### src/rtl/fetch_pkg.sv
// rtl/fetch_pkg.sv - shared types and constants for the instruction-fetch stage
package fetch_pkg;

    typedef enum logic [1:0] {
        S_FETCH = 2'd0,
        S_WAIT  = 2'd1,
        S_DRAIN = 2'd2
    } fetch_state_e;

    localparam logic [31:0] NOP_INSTR        = 32'h0000_0000;
    localparam logic [31:0] DEFAULT_RESET_PC = 32'h0000_0000;

endpackage

### src/rtl/fetch_skid_buffer.sv
// rtl/fetch_skid_buffer.sv - one-entry holding slot for a fetched word while IF/ID is stalled
module fetch_skid_buffer
    import fetch_pkg::*;
(
    input  logic        clk,
    input  logic        rst_n,
    input  logic        push,
    input  logic        pop,
    input  logic        clear,
    input  logic [31:0] push_instr,
    input  logic [31:0] push_pcplus4,
    output logic        valid,
    output logic [31:0] instr,
    output logic [31:0] pcplus4
);

    logic        valid_q, valid_d;
    logic [31:0] instr_q, instr_d;
    logic [31:0] pcplus4_q, pcplus4_d;

    // Push wins over pop so a same-cycle refill keeps the new word.
    always_comb begin
        valid_d   = valid_q;
        instr_d   = instr_q;
        pcplus4_d = pcplus4_q;
        if (clear) begin
            valid_d = 1'b0;
            instr_d = NOP_INSTR;
        end else if (push) begin
            valid_d   = 1'b1;
            instr_d   = push_instr;
            pcplus4_d = push_pcplus4;
        end else if (pop) begin
            valid_d = 1'b0;
            instr_d = NOP_INSTR;
        end
    end

    always_ff @(posedge clk or negedge rst_n) begin
        if (!rst_n) begin
            valid_q   <= 1'b0;
            instr_q   <= NOP_INSTR;
            pcplus4_q <= 32'h0;
        end else begin
            valid_q   <= valid_d;
            instr_q   <= instr_d;
            pcplus4_q <= pcplus4_d;
        end
    end

    assign valid   = valid_q;
    assign instr   = instr_q;
    assign pcplus4 = pcplus4_q;

endmodule

### src/rtl/fetch_stage.sv
// rtl/fetch_stage.sv - PC, instruction-memory handshake and IF/ID register; FETCH_STATS_EN adds counters
module fetch_stage
    import fetch_pkg::*;
#(
    parameter logic [31:0] RESET_PC = DEFAULT_RESET_PC
`ifdef FETCH_STATS_EN
    , parameter int STAT_W = 32
`endif
) (
    input  logic        Clk,
    input  logic        Rst_n,
    output logic        IMemReq,
    output logic [31:0] IMemAddr,
    input  logic        IMemGnt,
    input  logic        IMemRValid,
    input  logic [31:0] IMemRData,
    input  logic        Stall,
    input  logic        Redirect,
    input  logic [31:0] RedirectPC,
    output logic [31:0] IFID_Instruction,
    output logic [31:0] IFID_PCPlus4,
    output logic        IFID_Valid
`ifdef FETCH_STATS_EN
    , output logic [STAT_W-1:0] FetchCount
    , output logic [STAT_W-1:0] StallCycles
    , output logic [STAT_W-1:0] SquashCount
`endif
);

    fetch_state_e state_q, state_d;
    logic [31:0]  pc_q, pc_d;
    logic [31:0]  fetch_pc4_q, fetch_pc4_d;
    logic [31:0]  ifid_instr_q, ifid_instr_d;
    logic [31:0]  ifid_pc4_q, ifid_pc4_d;
    logic         ifid_valid_q, ifid_valid_d;

    logic         skid_valid, skid_push, skid_pop;
    logic [31:0]  skid_instr, skid_pc4;
    logic         rsp_accept, rsp_to_ifid;
    logic         unused_redirect_lsbs;

    assign unused_redirect_lsbs = ^RedirectPC[1:0];

    // A full skid blocks new requests, which is what keeps it from overflowing.
    assign IMemReq  = Rst_n && (state_q == S_FETCH) && !skid_valid && !Redirect;
    assign IMemAddr = pc_q;

    assign rsp_accept  = (state_q == S_WAIT) && IMemRValid && !Redirect;
    assign rsp_to_ifid = rsp_accept && !Stall && !skid_valid;
    assign skid_push   = rsp_accept && !rsp_to_ifid;
    assign skid_pop    = !Redirect && !Stall && skid_valid;

    fetch_skid_buffer u_skid (
        .clk          (Clk),
        .rst_n        (Rst_n),
        .push         (skid_push),
        .pop          (skid_pop),
        .clear        (Redirect),
        .push_instr   (IMemRData),
        .push_pcplus4 (fetch_pc4_q),
        .valid        (skid_valid),
        .instr        (skid_instr),
        .pcplus4      (skid_pc4)
    );

    always_comb begin
        state_d      = state_q;
        pc_d         = pc_q;
        fetch_pc4_d  = fetch_pc4_q;
        ifid_instr_d = ifid_instr_q;
        ifid_pc4_d   = ifid_pc4_q;
        ifid_valid_d = ifid_valid_q;
        if (Redirect) begin
            pc_d         = {RedirectPC[31:2], 2'b00};
            ifid_valid_d = 1'b0;
            ifid_instr_d = NOP_INSTR;
            // Any request still in flight belongs to the old path and must be drained.
            case (state_q)
                S_FETCH:         state_d = IMemGnt ? S_DRAIN : S_FETCH;
                S_WAIT, S_DRAIN: state_d = IMemRValid ? S_FETCH : S_DRAIN;
                default:         state_d = S_FETCH;
            endcase
        end else begin
            case (state_q)
                S_FETCH: begin
                    if (!skid_valid && IMemGnt) begin
                        pc_d        = pc_q + 32'd4;
                        fetch_pc4_d = pc_q + 32'd4;
                        state_d     = S_WAIT;
                    end
                end
                S_WAIT, S_DRAIN: begin
                    if (IMemRValid) state_d = S_FETCH;
                end
                default: state_d = S_FETCH;
            endcase
            if (!Stall) begin
                if (skid_valid) begin
                    ifid_instr_d = skid_instr;
                    ifid_pc4_d   = skid_pc4;
                    ifid_valid_d = 1'b1;
                end else if (rsp_to_ifid) begin
                    ifid_instr_d = IMemRData;
                    ifid_pc4_d   = fetch_pc4_q;
                    ifid_valid_d = 1'b1;
                end else begin
                    ifid_instr_d = NOP_INSTR;
                    ifid_valid_d = 1'b0;
                end
            end
        end
    end

    always_ff @(posedge Clk or negedge Rst_n) begin
        if (!Rst_n) begin
            state_q      <= S_FETCH;
            pc_q         <= {RESET_PC[31:2], 2'b00};
            fetch_pc4_q  <= 32'h0;
            ifid_instr_q <= NOP_INSTR;
            ifid_pc4_q   <= 32'h0;
            ifid_valid_q <= 1'b0;
        end else begin
            state_q      <= state_d;
            pc_q         <= pc_d;
            fetch_pc4_q  <= fetch_pc4_d;
            ifid_instr_q <= ifid_instr_d;
            ifid_pc4_q   <= ifid_pc4_d;
            ifid_valid_q <= ifid_valid_d;
        end
    end

    assign IFID_Instruction = ifid_instr_q;
    assign IFID_PCPlus4     = ifid_pc4_q;
    assign IFID_Valid       = ifid_valid_q;

`ifdef FETCH_STATS_EN
    logic [STAT_W-1:0] fetch_cnt_q, fetch_cnt_d;
    logic [STAT_W-1:0] stall_cnt_q, stall_cnt_d;
    logic [STAT_W-1:0] squash_cnt_q, squash_cnt_d;
    logic              squash_evt;

    assign squash_evt = Redirect && (ifid_valid_q || skid_valid || (state_q == S_WAIT)
                                     || ((state_q == S_FETCH) && IMemGnt));

    always_comb begin
        fetch_cnt_d  = fetch_cnt_q;
        stall_cnt_d  = stall_cnt_q;
        squash_cnt_d = squash_cnt_q;
        if (rsp_accept && (fetch_cnt_q != '1))           fetch_cnt_d  = fetch_cnt_q + STAT_W'(1);
        if (Stall && ifid_valid_q && (stall_cnt_q != '1)) stall_cnt_d  = stall_cnt_q + STAT_W'(1);
        if (squash_evt && (squash_cnt_q != '1))          squash_cnt_d = squash_cnt_q + STAT_W'(1);
    end

    always_ff @(posedge Clk or negedge Rst_n) begin
        if (!Rst_n) begin
            fetch_cnt_q  <= '0;
            stall_cnt_q  <= '0;
            squash_cnt_q <= '0;
        end else begin
            fetch_cnt_q  <= fetch_cnt_d;
            stall_cnt_q  <= stall_cnt_d;
            squash_cnt_q <= squash_cnt_d;
        end
    end

    assign FetchCount  = fetch_cnt_q;
    assign StallCycles = stall_cnt_q;
    assign SquashCount = squash_cnt_q;
`endif

endmodule

### config.mk
export PLATFORM = ihp-sg13g2
export DESIGN_NAME = fetch_stage
export DESIGN_NICKNAME = d
export VERILOG_FILES = /design/src/rtl/fetch_pkg.sv /design/src/rtl/fetch_skid_buffer.sv /design/src/rtl/fetch_stage.sv
export SDC_FILE = /design/constraint.sdc
export NUM_CORES = 1
export LEC_CHECK = 0
export ABC_CLOCK_PERIOD_IN_PS = 2100
export BUFFER_PORTS_ARGS = -buffer_cell sg13g2_buf_2
export CORE_MARGIN = 20
export CORE_UTILIZATION = 45
export CTS_CLUSTER_SIZE = 6
export DETAILED_ROUTE_END_ITERATION = 6
export GPL_ROUTABILITY_DRIVEN = 1
export PLACE_DENSITY = 0.67
export SLEW_MARGIN = 20
export SYNTH_ARGS = -nofsm -noshare
export SYNTH_HDL_FRONTEND = slang
export SYNTH_HIERARCHICAL = 1
export SYNTH_SLANG_ARGS = --single-unit
### constraint.sdc
create_clock -name Clk -period 2.1 [get_ports Clk]
set_input_delay 0.21 -clock Clk [delete_from_list [all_inputs] [get_ports Clk]]
set_output_delay 0.21 -clock Clk [all_outputs]
set_load 0.005 [all_outputs]
==> metrics.md, run 1 <==
| Metric | Value |
|---|---|
| Status | `finished with violations` |
| Failing checks | `fanout limit` |
| Cell area after synthesis | `16,600 µm²` |
| Post-DP Area | `18,200 µm²` |
| Wire per inst | `26.7 µm` |
| H-Tree Depth | `5` |
| Cells after synthesis | `914` |
| Leakage Power | `1110 nW` |
| Setup TNS Final | `0 ns` |
| Worst-Margin Slew | `0.640 ns` |
| Clk slew on worst S/H paths | `0.03 ns` |
| Clock power frac | `31.2%` |
| CTS tree | `built` |
| P&R area growth vs syn | `23.5%` |
| Global-route Metal4 utilization | `0%` |
| Initial Utilization | `45.8%` |
| Post-route minimum period | `1.66 ns` |
| Unrepaired setup endpoints after global routing | `no` |
| WS Path Type | `flop to flop` |
| Die area | `53,900 µm²` |
| Mapped Avg Cell Area | `18.2 µm²` |
| Die width | `232 µm` |
| Cts bufs inserted | `49` |
| Clock Tree Root | `buf_8` |
| WL final | `32,800 µm` |
| Main flop type after synthesis | `dfrbpq_1` |
| Setup-failing EPs final | `0` |
| Vias in the first global route | `7,780` |
| Final period utilization | `78.8%` |
| PwrDens | `523 nW/µm²` |
| Global routing's busiest layer | `Metal2` |
| Half-perimeter wire length after placement | `25,000 µm` |
| Crit. End Element | `flop` |
| Worst reg-to-reg path cell count | `5` |
| Metal3 usage in global routing | `13.7%` |
| Share of layout cells above drive strength 1 | `18.3%` |
| Metal3 WL | `15,900 µm` |
| Hold Crit Endpoint | `IFID_Instruction[8]` |
| Chip height | `232 µm` |
| Seq/Total Area, Yosys | `56.6%` |
| Synth cell types | `32` |
| Synth top area cells | `dfrbpq_1, nand2_1, o21ai_1, mux2_1, a21oi_1` |
| Placed cells | `1,127` |
| IO Count | `168` |
| Antenna violations before repair | `0` |
| Worst reg2reg startpoint | `IMemAddr[2]` |
| Metal4 WL | `658 µm` |
| Synth top area share | `56.6%` |
| Int Power | `8.78 mW` |
| Worst skew pair latency | `0.37 ns` |
| Metal2 Use GR | `18.6%` |
| Arr. time, crit path | `1.91 ns` |
| CP Max Fanout | `8` |
| Drt first pass iters | `4` |
| Largest net degree at the start of global routing | `17` |
| Max Clock Skew | `0.00942 ns` |
| Metal2 wire length | `16,200 µm` |
| Finished Core Util | `56.6%` |
| Max Fclk | `0.604 GHz` |
| Final Hold Fails | `0` |
| DRC | `0` |
| Min-delay src | `IMemRData[8]` |
| Synth Register Bits | `192` |
| Vias | `7,266` |
| Slew headroom | `74.5%` |
| Max-fanout violation count | `1` |
| Final Max Slew Viols | `0` |
| Design area | `20,500 µm²` |
| Clk sinks | `192` |
| R2R setup slack | `0.44 ns` |
| Startpoint Class | `flop` |
| GRT overflow | `0` |
| Initial DRC count | `436` |
| Maximum VDD drop | `0.0103 V` |
| Total power | `10.7 mW` |
| First-pass GRT wire length | `50,900 µm` |
| Most used cells in the layout excluding fill and tap cells | `dfrbpq_1, buf_2, nand2_1, buf_1, o21ai_1` |
| Maximum root-to-sink buffer count | `3` |
| Commonest non-fill, non-tap cell in the layout | `dfrbpq_1` |
| Core area | `36,300 µm²` |
| Req. time, crit path | `2.35 ns` |
| Sw Pwr | `1.95 mW` |
| Max cap viols | `0` |
| Biggest area consumer among synthesized cells | `dfrbpq_1` |
| Routability cong. | `0.529` |
| PostCTS Resize Cnt | `0` |
| FILL cells | `1,984` |
| Detail Route Antenna Nets | `0` |
| Hold Path Stages | `3` |
| Comb pwr share | `11.2%` |
| Ant diodes | `0` |
| Yosys Warn Count | `4` |
| Total GRT Usage | `7.96%` |
| Reg-to-Reg End | `fetch_pc4_q[31]` |
| FP Rows | `50` |
| Via/cell ratio | `5.93` |
| Final std cells w/o fill | `1,226` |
| Worst hold-check path type | `input port to flop` |
| # nets final | `1,298` |
| I/O Buffers | `163` |
| Tap cells | `0` |
| Sw Ratio | `18.2%` |
| Flop pwr share | `57.6%` |
-- metrics by stage --
stage	worst slack, ns	hold slack, ns
final	0.445	0.0205
after global routing	0.296	0.00221
after CTS	0.445	0.000954
after detailed placement	0.446	0.284
after global placement	0.477	0.276
after floorplan	0.633	0.262
-- cell families (layout without fill, tap and decap cells) --
| kind of cell | after synthesis | count (layout) | share of synthesized area [%] |
|---|---|---|---|
| flip-flops | 192 | 192 | 56.6 |
| AND/OR/NAND/NOR | 351 | 351 | 18.6 |
| buffers and inverters | 88 | 397 | 5.37 |
| XOR/XNOR | 53 | 53 | 4.63 |
| AO/OA/AOI/OAI | 195 | 195 | 11.1 |
| multiplexers | 34 | 34 | 3.71 |
| other | 1 | 4 | 0.0437 |
-- sequential cells by signal, indices dropped and copies added, names as in the netlist --
name / cells
u_skid/pcplus4: 32
IFID_Instruction: 32
fetch_pc4_q: 30
IFID_Valid: 1
state_q: 2
IMemAddr: 30
u_skid/instr: 32
u_skid/valid: 1
IFID_PCPlus4: 32
-- routing by layer --
| metal | share of wire (%) | vias to the layer above |
|---|---|---|
| Metal2 | 49 | 3281 |
| Metal3 | 49 | 93 |
| Metal5 | 0 | - |
| Metal4 | 2.0 | 0 |
| Metal1 | - | 3892 |
-- layout make-up --
cell class	count	area (µm²)	area share [%]
clock buffers	49	1500	7.33
multi-input cells	633	6320	30.8
repair buffers	338	3220	15.7
flip-flops and latches	192	9410	45.8
tie cells	4	29.0	0.141
inverters	10	54.4	0.265
-- synth_stat cells (all sizes together), types with 9 or more instances --
master and n:
nand2b 34, mux2 34, a21oi 63, xnor2 30, buf 78, inv 10
nand3 17, a22oi 38, dfrbpq 192, o21ai 93, nor2 39, nand4 9
nor2b 38, nand2 137, nand3b 32, nor3 13, xor2 23, nor4 13
-- worst max-delay path by stage --
stage,startpoint,end,slack (ns)
2_1_floorplan,Redirect,u_skid/pcplus4[10],0.63
3_3_place_gp,IMemAddr[2],fetch_pc4_q[31],0.48
3_5_place_dp,IMemAddr[2],IMemAddr[31],0.45
4_1_cts,IMemAddr[2],fetch_pc4_q[31],0.45
5_1_grt,IMemAddr[2],fetch_pc4_q[31],0.30
6_report,IMemAddr[2],fetch_pc4_q[31],0.44
-- timing repair --
item                      CTS  global route
hold buffers               49             1
hold endpoints to repair   49             1
setup buffers               0             0
-- worst max-delay path: stages (launching register included) --
cell,delay (ns)
dfrbpq_1,0.27
nand3_1,0.27
nor4_2,0.37
nand4_1,0.32
or4_1,0.26
nand3_1,0.05
-- power by group through the flow --
stage          clock network [mW]  registers, mW  logic, mW
3_3_place_gp                    0           6.21       1.18
6_report                     3.34           6.18       1.21
4_1_cts                      3.38           6.19       1.25
5_1_grt                      3.54           6.25       1.37
3_5_place_dp                    0           6.23       1.18
2_1_floorplan                   0           6.13      0.632
Power figures use the tool's default switching activity.
==> run 2, diff against run 1 <==
--- a/config.mk
+++ b/config.mk
@@ -5,14 +5,15 @@
 export SDC_FILE = /design/constraint.sdc
 export NUM_CORES = 1
 export LEC_CHECK = 0
-export ABC_CLOCK_PERIOD_IN_PS = 2100
+export ABC_AREA = 1
+export ABC_CLOCK_PERIOD_IN_PS = 1700
 export BUFFER_PORTS_ARGS = -buffer_cell sg13g2_buf_2
 export CORE_MARGIN = 20
 export CORE_UTILIZATION = 45
 export CTS_CLUSTER_SIZE = 6
 export DETAILED_ROUTE_END_ITERATION = 6
 export GPL_ROUTABILITY_DRIVEN = 1
-export PLACE_DENSITY = 0.67
+export PLACE_DENSITY = 0.68
 export SLEW_MARGIN = 20
 export SYNTH_ARGS = -nofsm -noshare
 export SYNTH_HDL_FRONTEND = slang
==> constraint.sdc (replaced) <==
create_clock -name Clk -period 1.7 [get_ports Clk]
set_input_delay 0.17 -clock Clk [delete_from_list [all_inputs] [get_ports Clk]]
set_output_delay 0.17 -clock Clk [all_outputs]
set_load 0.005 [all_outputs]
==> metrics.md, run 2 <==
| Metric | Value |
|---|---|
| Worst setup path startpoint | `IMemAddr[2]` |
| Comb pwr share | `12.9%` |
| I/O Buffers | `163` |
| Metal4 WL | `546 µm` |
| Detail Route Antenna Nets | `0` |
| Final Hold Fails | `0` |
| Worst skew pair latency | `0.37 ns` |
| Leakage Power | `989 nW` |
| Worst reg-to-reg path cell count | `15` |
| P&R area growth vs syn | `30.6%` |
| Max Fclk | `0.472 GHz` |
| Ant diodes | `0` |
| First-pass GRT wire length | `51,000 µm` |
| IO Count | `168` |
| Synth cell types | `23` |
| Hold slack | `0.0190 ns` |
| Worst setup margin | `-0.420 ns` |
| # nets final | `1,372` |
| Sw Pwr | `2.65 mW` |
| Die area | `51,100 µm²` |
| CP Max Fanout | `5` |
| Setup-failing EPs final | `22` |
| Vias in the first global route | `7,742` |
| R2R setup slack | `-0.42 ns` |
| Req. time, crit path | `1.95 ns` |
| Metal3 WL | `15,000 µm` |
| Half-perimeter wire length after placement | `25,000 µm` |
| Main flop type after synthesis | `dfrbpq_1` |
| Vias | `7,301` |
| Total GRT Usage | `8.49%` |
| Mapped Avg Cell Area | `16.7 µm²` |
| Cell area after synthesis | `15,600 µm²` |
| Share of layout cells above drive strength 1 | `19.6%` |
| Max cap viols | `0` |
| Chip height | `226 µm` |
| WL final | `33,000 µm` |
| Slew headroom | `84.0%` |
| FP Rows | `48` |
| Biggest area consumer among synthesized cells | `dfrbpq_1` |
| Flop pwr share | `57.2%` |
| Maximum root-to-sink buffer count | `3` |
| Worst-Margin Slew | `0.401 ns` |
| GRT overflow | `0` |
| Antenna violations before repair | `0` |
| Finished Core Util | `60.3%` |
| Commonest non-fill, non-tap cell in the layout | `nand2_1` |
| Synth top area share | `60.4%` |
| Reg-to-Reg End | `IMemAddr[30]` |
| Final std cells w/o fill | `1,302` |
| Placed cells | `1,182` |
| Sw Ratio | `19.0%` |
| Tap cells | `0` |
| Largest net degree at the start of global routing | `17` |
| Max Clock Skew | `0.00618 ns` |
| Clock power frac | `30.0%` |
| Drt first pass iters | `4` |
| Final period utilization | `125%` |
| CTS tree | `built` |
| Most used cells in the layout excluding fill and tap cells | `nand2_1, dfrbpq_1, buf_2, buf_1, o21ai_1` |
| Failing checks | `fanout limit, setup timing` |
| DRC | `0` |
| Synth Register Bits | `192` |
| Post-route minimum period | `2.12 ns` |
| Via/cell ratio | `5.61` |
| Count leader, synth | `nand2_1` |
| Unrepaired setup endpoints after global routing | `yes` |
| Worst reg2reg startpoint | `IMemAddr[2]` |
| Worst setup path endpoint | `IMemAddr[30]` |
| Startpoint Class | `flop` |
| Seq/Total Area, Yosys | `60.4%` |
| Clock Tree Root | `buf_8` |
| Wire per inst | `25.3 µm` |
| Top cell types by occurrence after synthesis | `nand2_1, dfrbpq_1, o21ai_1` |
| Cts bufs inserted | `49` |
| Clk slew on worst S/H paths | `0.03 ns` |
| Metal2 wire length | `17,400 µm` |
| Initial DRC count | `230` |
| H-Tree Depth | `5` |
| Yosys Warn Count | `4` |
| Worst hold-check path type | `input port to flop` |
| Die width | `226 µm` |
| Core area | `33,700 µm²` |
| Routability cong. | `0.550` |
| Synth top area cells | `dfrbpq_1, nand2_1, o21ai_1, nand3_1, inv_1` |
| Maximum VDD drop | `0.0132 V` |
| Initial Utilization | `46.2%` |
| Crit. End Element | `flop` |
| WS Path Type | `flop to flop` |
| Status | `finished with violations` |
| Setup TNS Final | `-6.01 ns` |
| Max-fanout violation count | `1` |
| PwrDens | `687 nW/µm²` |
| Final Max Slew Viols | `0` |
| Int Power | `11.3 mW` |
| Clk sinks | `192` |
| Arr. time, crit path | `2.37 ns` |
| Cells after synthesis | `930` |
==> run 2: logic make-up after synthesis <==
| kind of cell | after synthesis | share of synthesized area (%) |
|---|---|---|
| buffers and inverters | 182 | 7.41 |
| AO/OA/AOI/OAI | 172 | 10.4 |
| other | 1 | 0.0466 |
| XOR/XNOR | 1 | 0.0932 |
| multiplexers | 28 | 3.26 |
| flip-flops | 192 | 60.4 |
| AND/OR/NAND/NOR | 354 | 18.3 |
==> run 2: worst min path at each step <==
stage / from / slack [ns] / depth (start not counted) / end
3_3_place_gp: u_skid/pcplus4[10] / 0.28 / 2 / u_skid/pcplus4[10]
4_1_cts: Stall / 0.003 / 3 / IFID_Valid
2_1_floorplan: Rst_n / 0.27 / 0 / IFID_Instruction[0]
6_report: Stall / 0.02 / 3 / IFID_Valid
3_5_place_dp: u_skid/pcplus4[15] / 0.28 / 2 / u_skid/pcplus4[15]
5_1_grt: RedirectPC[4] / 0.02 / 3 / IMemAddr[4]
==> run 2: final cells by class <==
type / count / area [µm²]
Sequential cell: 192 / 9410
Tie cell: 4 / 29.0
Multi-Input combinational cell: 555 / 5050
Clock buffer: 51 / 1520
Timing Repair Buffer: 370 / 3610
Fill cell: 1700 / 13400
Inverter: 130 / 720
==> run 2: timing repair <==
| action | in CTS | in global routing |
|---|---|---|
| hold endpoints to repair | 90 | 0 |
| cloned | 0 | 0 |
| pin swaps | 2 | 4 |
| gates resized for setup | 11 | 6 |
| hold buffers | 58 | 0 |
| setup buffers | 10 | 2 |
| endpoints found under the setup margin | 23 | 26 |
==> run 2: per-layer routing <==
| layer | track usage, % | up-vias | part of all wire (%) |
|---|---|---|---|
| Metal2 | 20.4 | 3294 | 53 |
| Metal3 | 14.2 | 88 | 46 |
| Metal4 | 0.0515 | 0 | 1.7 |
| Metal5 | 0 | - | 0 |
| Metal1 | - | 3919 | - |
==> run 2: per-stage QoR <==
step / setup WS, ns / area [µm²] / total power, mW
floorplan: -0.551 / 15600 / 8.88
global placement: -0.399 / 17700 / 9.70
detailed placement: -0.457 / 17700 / 9.76
CTS: -0.424 / 20300 / 14.0
global route: -0.619 / 20300 / 14.5
finish: -0.420 / 20300 / 14.0
==> run 2: critical path: stages (launching register included) <==
cell and delay [ns]:
dfrbpq_2 0.18, nand3_1 0.11, nor3_2 0.11, nand4_1 0.16, nor3_2 0.12, nand4_1 0.16, nor3_2 0.12, nand4_1 0.17
nor3_2 0.13, nand4_1 0.12, buf_4 0.11, nor3_2 0.14, nand3_1 0.15, nand2b_2 0.05, nand3_1 0.11, nand2_1 0.05
==> run 2: power by group through the flow <==
stage,Sequential (mW),Combinational (mW),Clock [mW]
final,7.98,1.80,4.19
after global routing,8.07,2.01,4.40
after detailed placement,8.04,1.72,0
after floorplan,7.97,0.910,0
after global placement,8.02,1.68,0
after CTS,7.99,1.82,4.22
==> run 3, diff against run 2 <==
--- a/config.mk
+++ b/config.mk
@@ -14,6 +14,7 @@
 export DETAILED_ROUTE_END_ITERATION = 6
 export GPL_ROUTABILITY_DRIVEN = 1
 export PLACE_DENSITY = 0.68
+export RECOVER_POWER = 50
 export SLEW_MARGIN = 20
 export SYNTH_ARGS = -nofsm -noshare
 export SYNTH_HDL_FRONTEND = slang
==> metrics.md, run 3 (synthesis gave the netlist of run 2 again) <==
| Metric | Value |
|---|---|
| Tap cells | `0` |
| Clk sinks | `192` |
| Die width | `226 µm` |
| Max Clock Skew | `0.00623 ns` |
| Commonest non-fill, non-tap cell in the layout | `nand2_1` |
| Post-DP Area | `17,700 µm²` |
| Failing checks | `fanout limit, setup timing` |
| PwrDens | `687 nW/µm²` |
| Half-perimeter wire length after placement | `25,000 µm` |
| Maximum root-to-sink buffer count | `3` |
| Clock power frac | `30.1%` |
| Max cap viols | `0` |
| Final Max Slew Viols | `0` |
| Chip height | `226 µm` |
| Comb pwr share | `12.6%` |
| Leakage Power | `987 nW` |
| # nets final | `1,372` |
| Worst hold-check path type | `input port to flop` |
| Final period utilization | `126%` |
| Unrepaired setup endpoints after global routing | `yes` |
| Hold slack | `0.0189 ns` |
| First-pass GRT wire length | `51,000 µm` |
| I/O Buffers | `163` |
| Detail Route Antenna Nets | `0` |
| Reg-to-Reg End | `IMemAddr[30]` |
| Crit-path slowest cell | `dfrbpq_2` |
| GRT overflow | `0` |
| Vias in the first global route | `7,742` |
| Status | `finished with violations` |
| Final Hold Fails | `0` |
| Antenna violations before repair | `0` |
| Maximum VDD drop | `0.0133 V` |
| Hold Crit Endpoint | `IFID_Valid` |
| Worst setup margin | `-0.436 ns` |
| Reg area | `9410 µm²` |
| Clock Tree Root | `buf_8` |
| Worst skew pair latency | `0.37 ns` |
| FP Rows | `48` |
| Via/cell ratio | `5.61` |
| Flop pwr share | `57.4%` |
| Core area | `33,700 µm²` |
| Sw Pwr | `2.64 mW` |
| Routability cong. | `0.550` |
| Top delay family on crit path | `simple AND/OR/NAND/NOR gates` |
| Worst reg2reg startpoint | `IMemAddr[3]` |
| H-Tree Depth | `5` |
| Worst-path cell chain | `nand3_1 -> nor3_2 -> nand4_1 -> nor3_2 -> nand4_1 -> nor3_2 -> nand4_1 -> nor3_2 -> nand4_1 -> buf_4 -> nor3_2 -> nand3_1 -> nand2b_2 -> nand3_1 -> nand2_1` |
| Cts bufs inserted | `49` |
| FILL cells | `1,725` |
| Share of layout cells above drive strength 1 | `16.6%` |
| Min-delay src | `Stall` |
| Multi-input gate area | `5050 µm²` |
| Setup-failing EPs final | `22` |
| Drt first pass iters | `4` |
| Total power | `13.9 mW` |
| IO Count | `168` |
| Largest stage delay on the critical path | `0.18 ns` |
| Vias | `7,302` |
| WL final | `33,000 µm` |
| Int Power | `11.3 mW` |
| Req. time, crit path | `1.95 ns` |
| WS Path Type | `flop to flop` |
| Startpoint Class | `flop` |
| Post-route minimum period | `2.14 ns` |
| Max-fanout violation count | `1` |
| Largest net degree at the start of global routing | `17` |
| Ant diodes | `0` |
| Max Fclk | `0.468 GHz` |
| Worst reg-to-reg path cell count | `15` |
| Die area | `51,100 µm²` |
| Crit. End Element | `flop` |
| P&R area growth vs syn | `30.1%` |
| DRC | `0` |
| R2R setup slack | `-0.44 ns` |
| Initial DRC count | `234` |
| Design area | `20,300 µm²` |
| Worst-Margin Slew | `0.400 ns` |
| CP Max Fanout | `5` |
| Wire per inst | `25.3 µm` |
| Slew headroom | `84.1%` |
| Crit-path most repeated cell | `nor3_2` |
| Initial Utilization | `46.2%` |
| Hold Path Stages | `3` |
| Sw Ratio | `19.0%` |
| Most used cells in the layout excluding fill and tap cells | `nand2_1, dfrbpq_1, buf_1, buf_2, o21ai_1` |
| Buf/Inv on CP | `1` |
| Arr. time, crit path | `2.39 ns` |
| CTS tree | `built` |
| Total GRT Usage | `8.49%` |
| Clk slew on worst S/H paths | `0.03 ns` |
-- run 3: area by class of cell --
class	instances	share of cell area [%]
Tie cell	4	0.143
Inverter	130	3.56
Multi-Input combinational cell	555	24.9
Clock buffer	51	7.50
Timing Repair Buffer	370	17.4
Sequential cell	192	46.5
-- run 3: worst max path at each step --
stage                startpoint           end  slack, ns  cells after the start
floorplan           IMemAddr[3]  IMemAddr[30]      -0.55                     14
global placement    IMemAddr[3]  IMemAddr[30]      -0.40                     15
detailed placement  IMemAddr[3]  IMemAddr[30]      -0.46                     15
CTS                 IMemAddr[3]  IMemAddr[30]      -0.42                     15
global route        IMemAddr[2]  IMemAddr[30]      -0.62                     15
finish              IMemAddr[3]  IMemAddr[30]      -0.44                     15
-- run 3: power groups by stage --
stage	sequential, mW	combinational (mW)	clock [mW]
2_1_floorplan	7.97	0.910	0
3_3_place_gp	8.02	1.68	0
3_5_place_dp	8.04	1.72	0
4_1_cts	7.99	1.82	4.22
5_1_grt	8.07	1.97	4.40
6_report	7.98	1.75	4.18
-- run 3: stage by stage --
step | util [%] | worst slack, ns | TNS [ns] | std cells
after floorplan | - | -0.551 | -8.16 | 933
after global routing | 60.1 | -0.619 | -10.28 | 1302
after CTS | 60.2 | -0.424 | -6.00 | 1301
after global placement | 52.6 | -0.399 | -4.42 | 1182
after detailed placement | 52.6 | -0.457 | -5.33 | 1182
final | 60.1 | -0.436 | -6.05 | 1302
-- run 3: metal layers --
| layer | global-route usage (%) | wire (µm) |
|---|---|---|
| Metal5 | 0 | 11 |
| Metal4 | 0.0515 | 630 |
| Metal3 | 14.2 | 15000 |
| Metal2 | 20.4 | 17400 |
-- run 3: tightest hold or removal path, stage by stage --
cell and delay [ns]:
buf_2 0.07, nand2_1 0.05, o21ai_1 0.06
-- run 3: timing repair --
action	CTS	global route
endpoints found under the setup margin	23	26
pin swaps	2	4
setup buffers	10	2
hold buffers	58	0
hold endpoints to repair	90	0
resized for setup	11	6
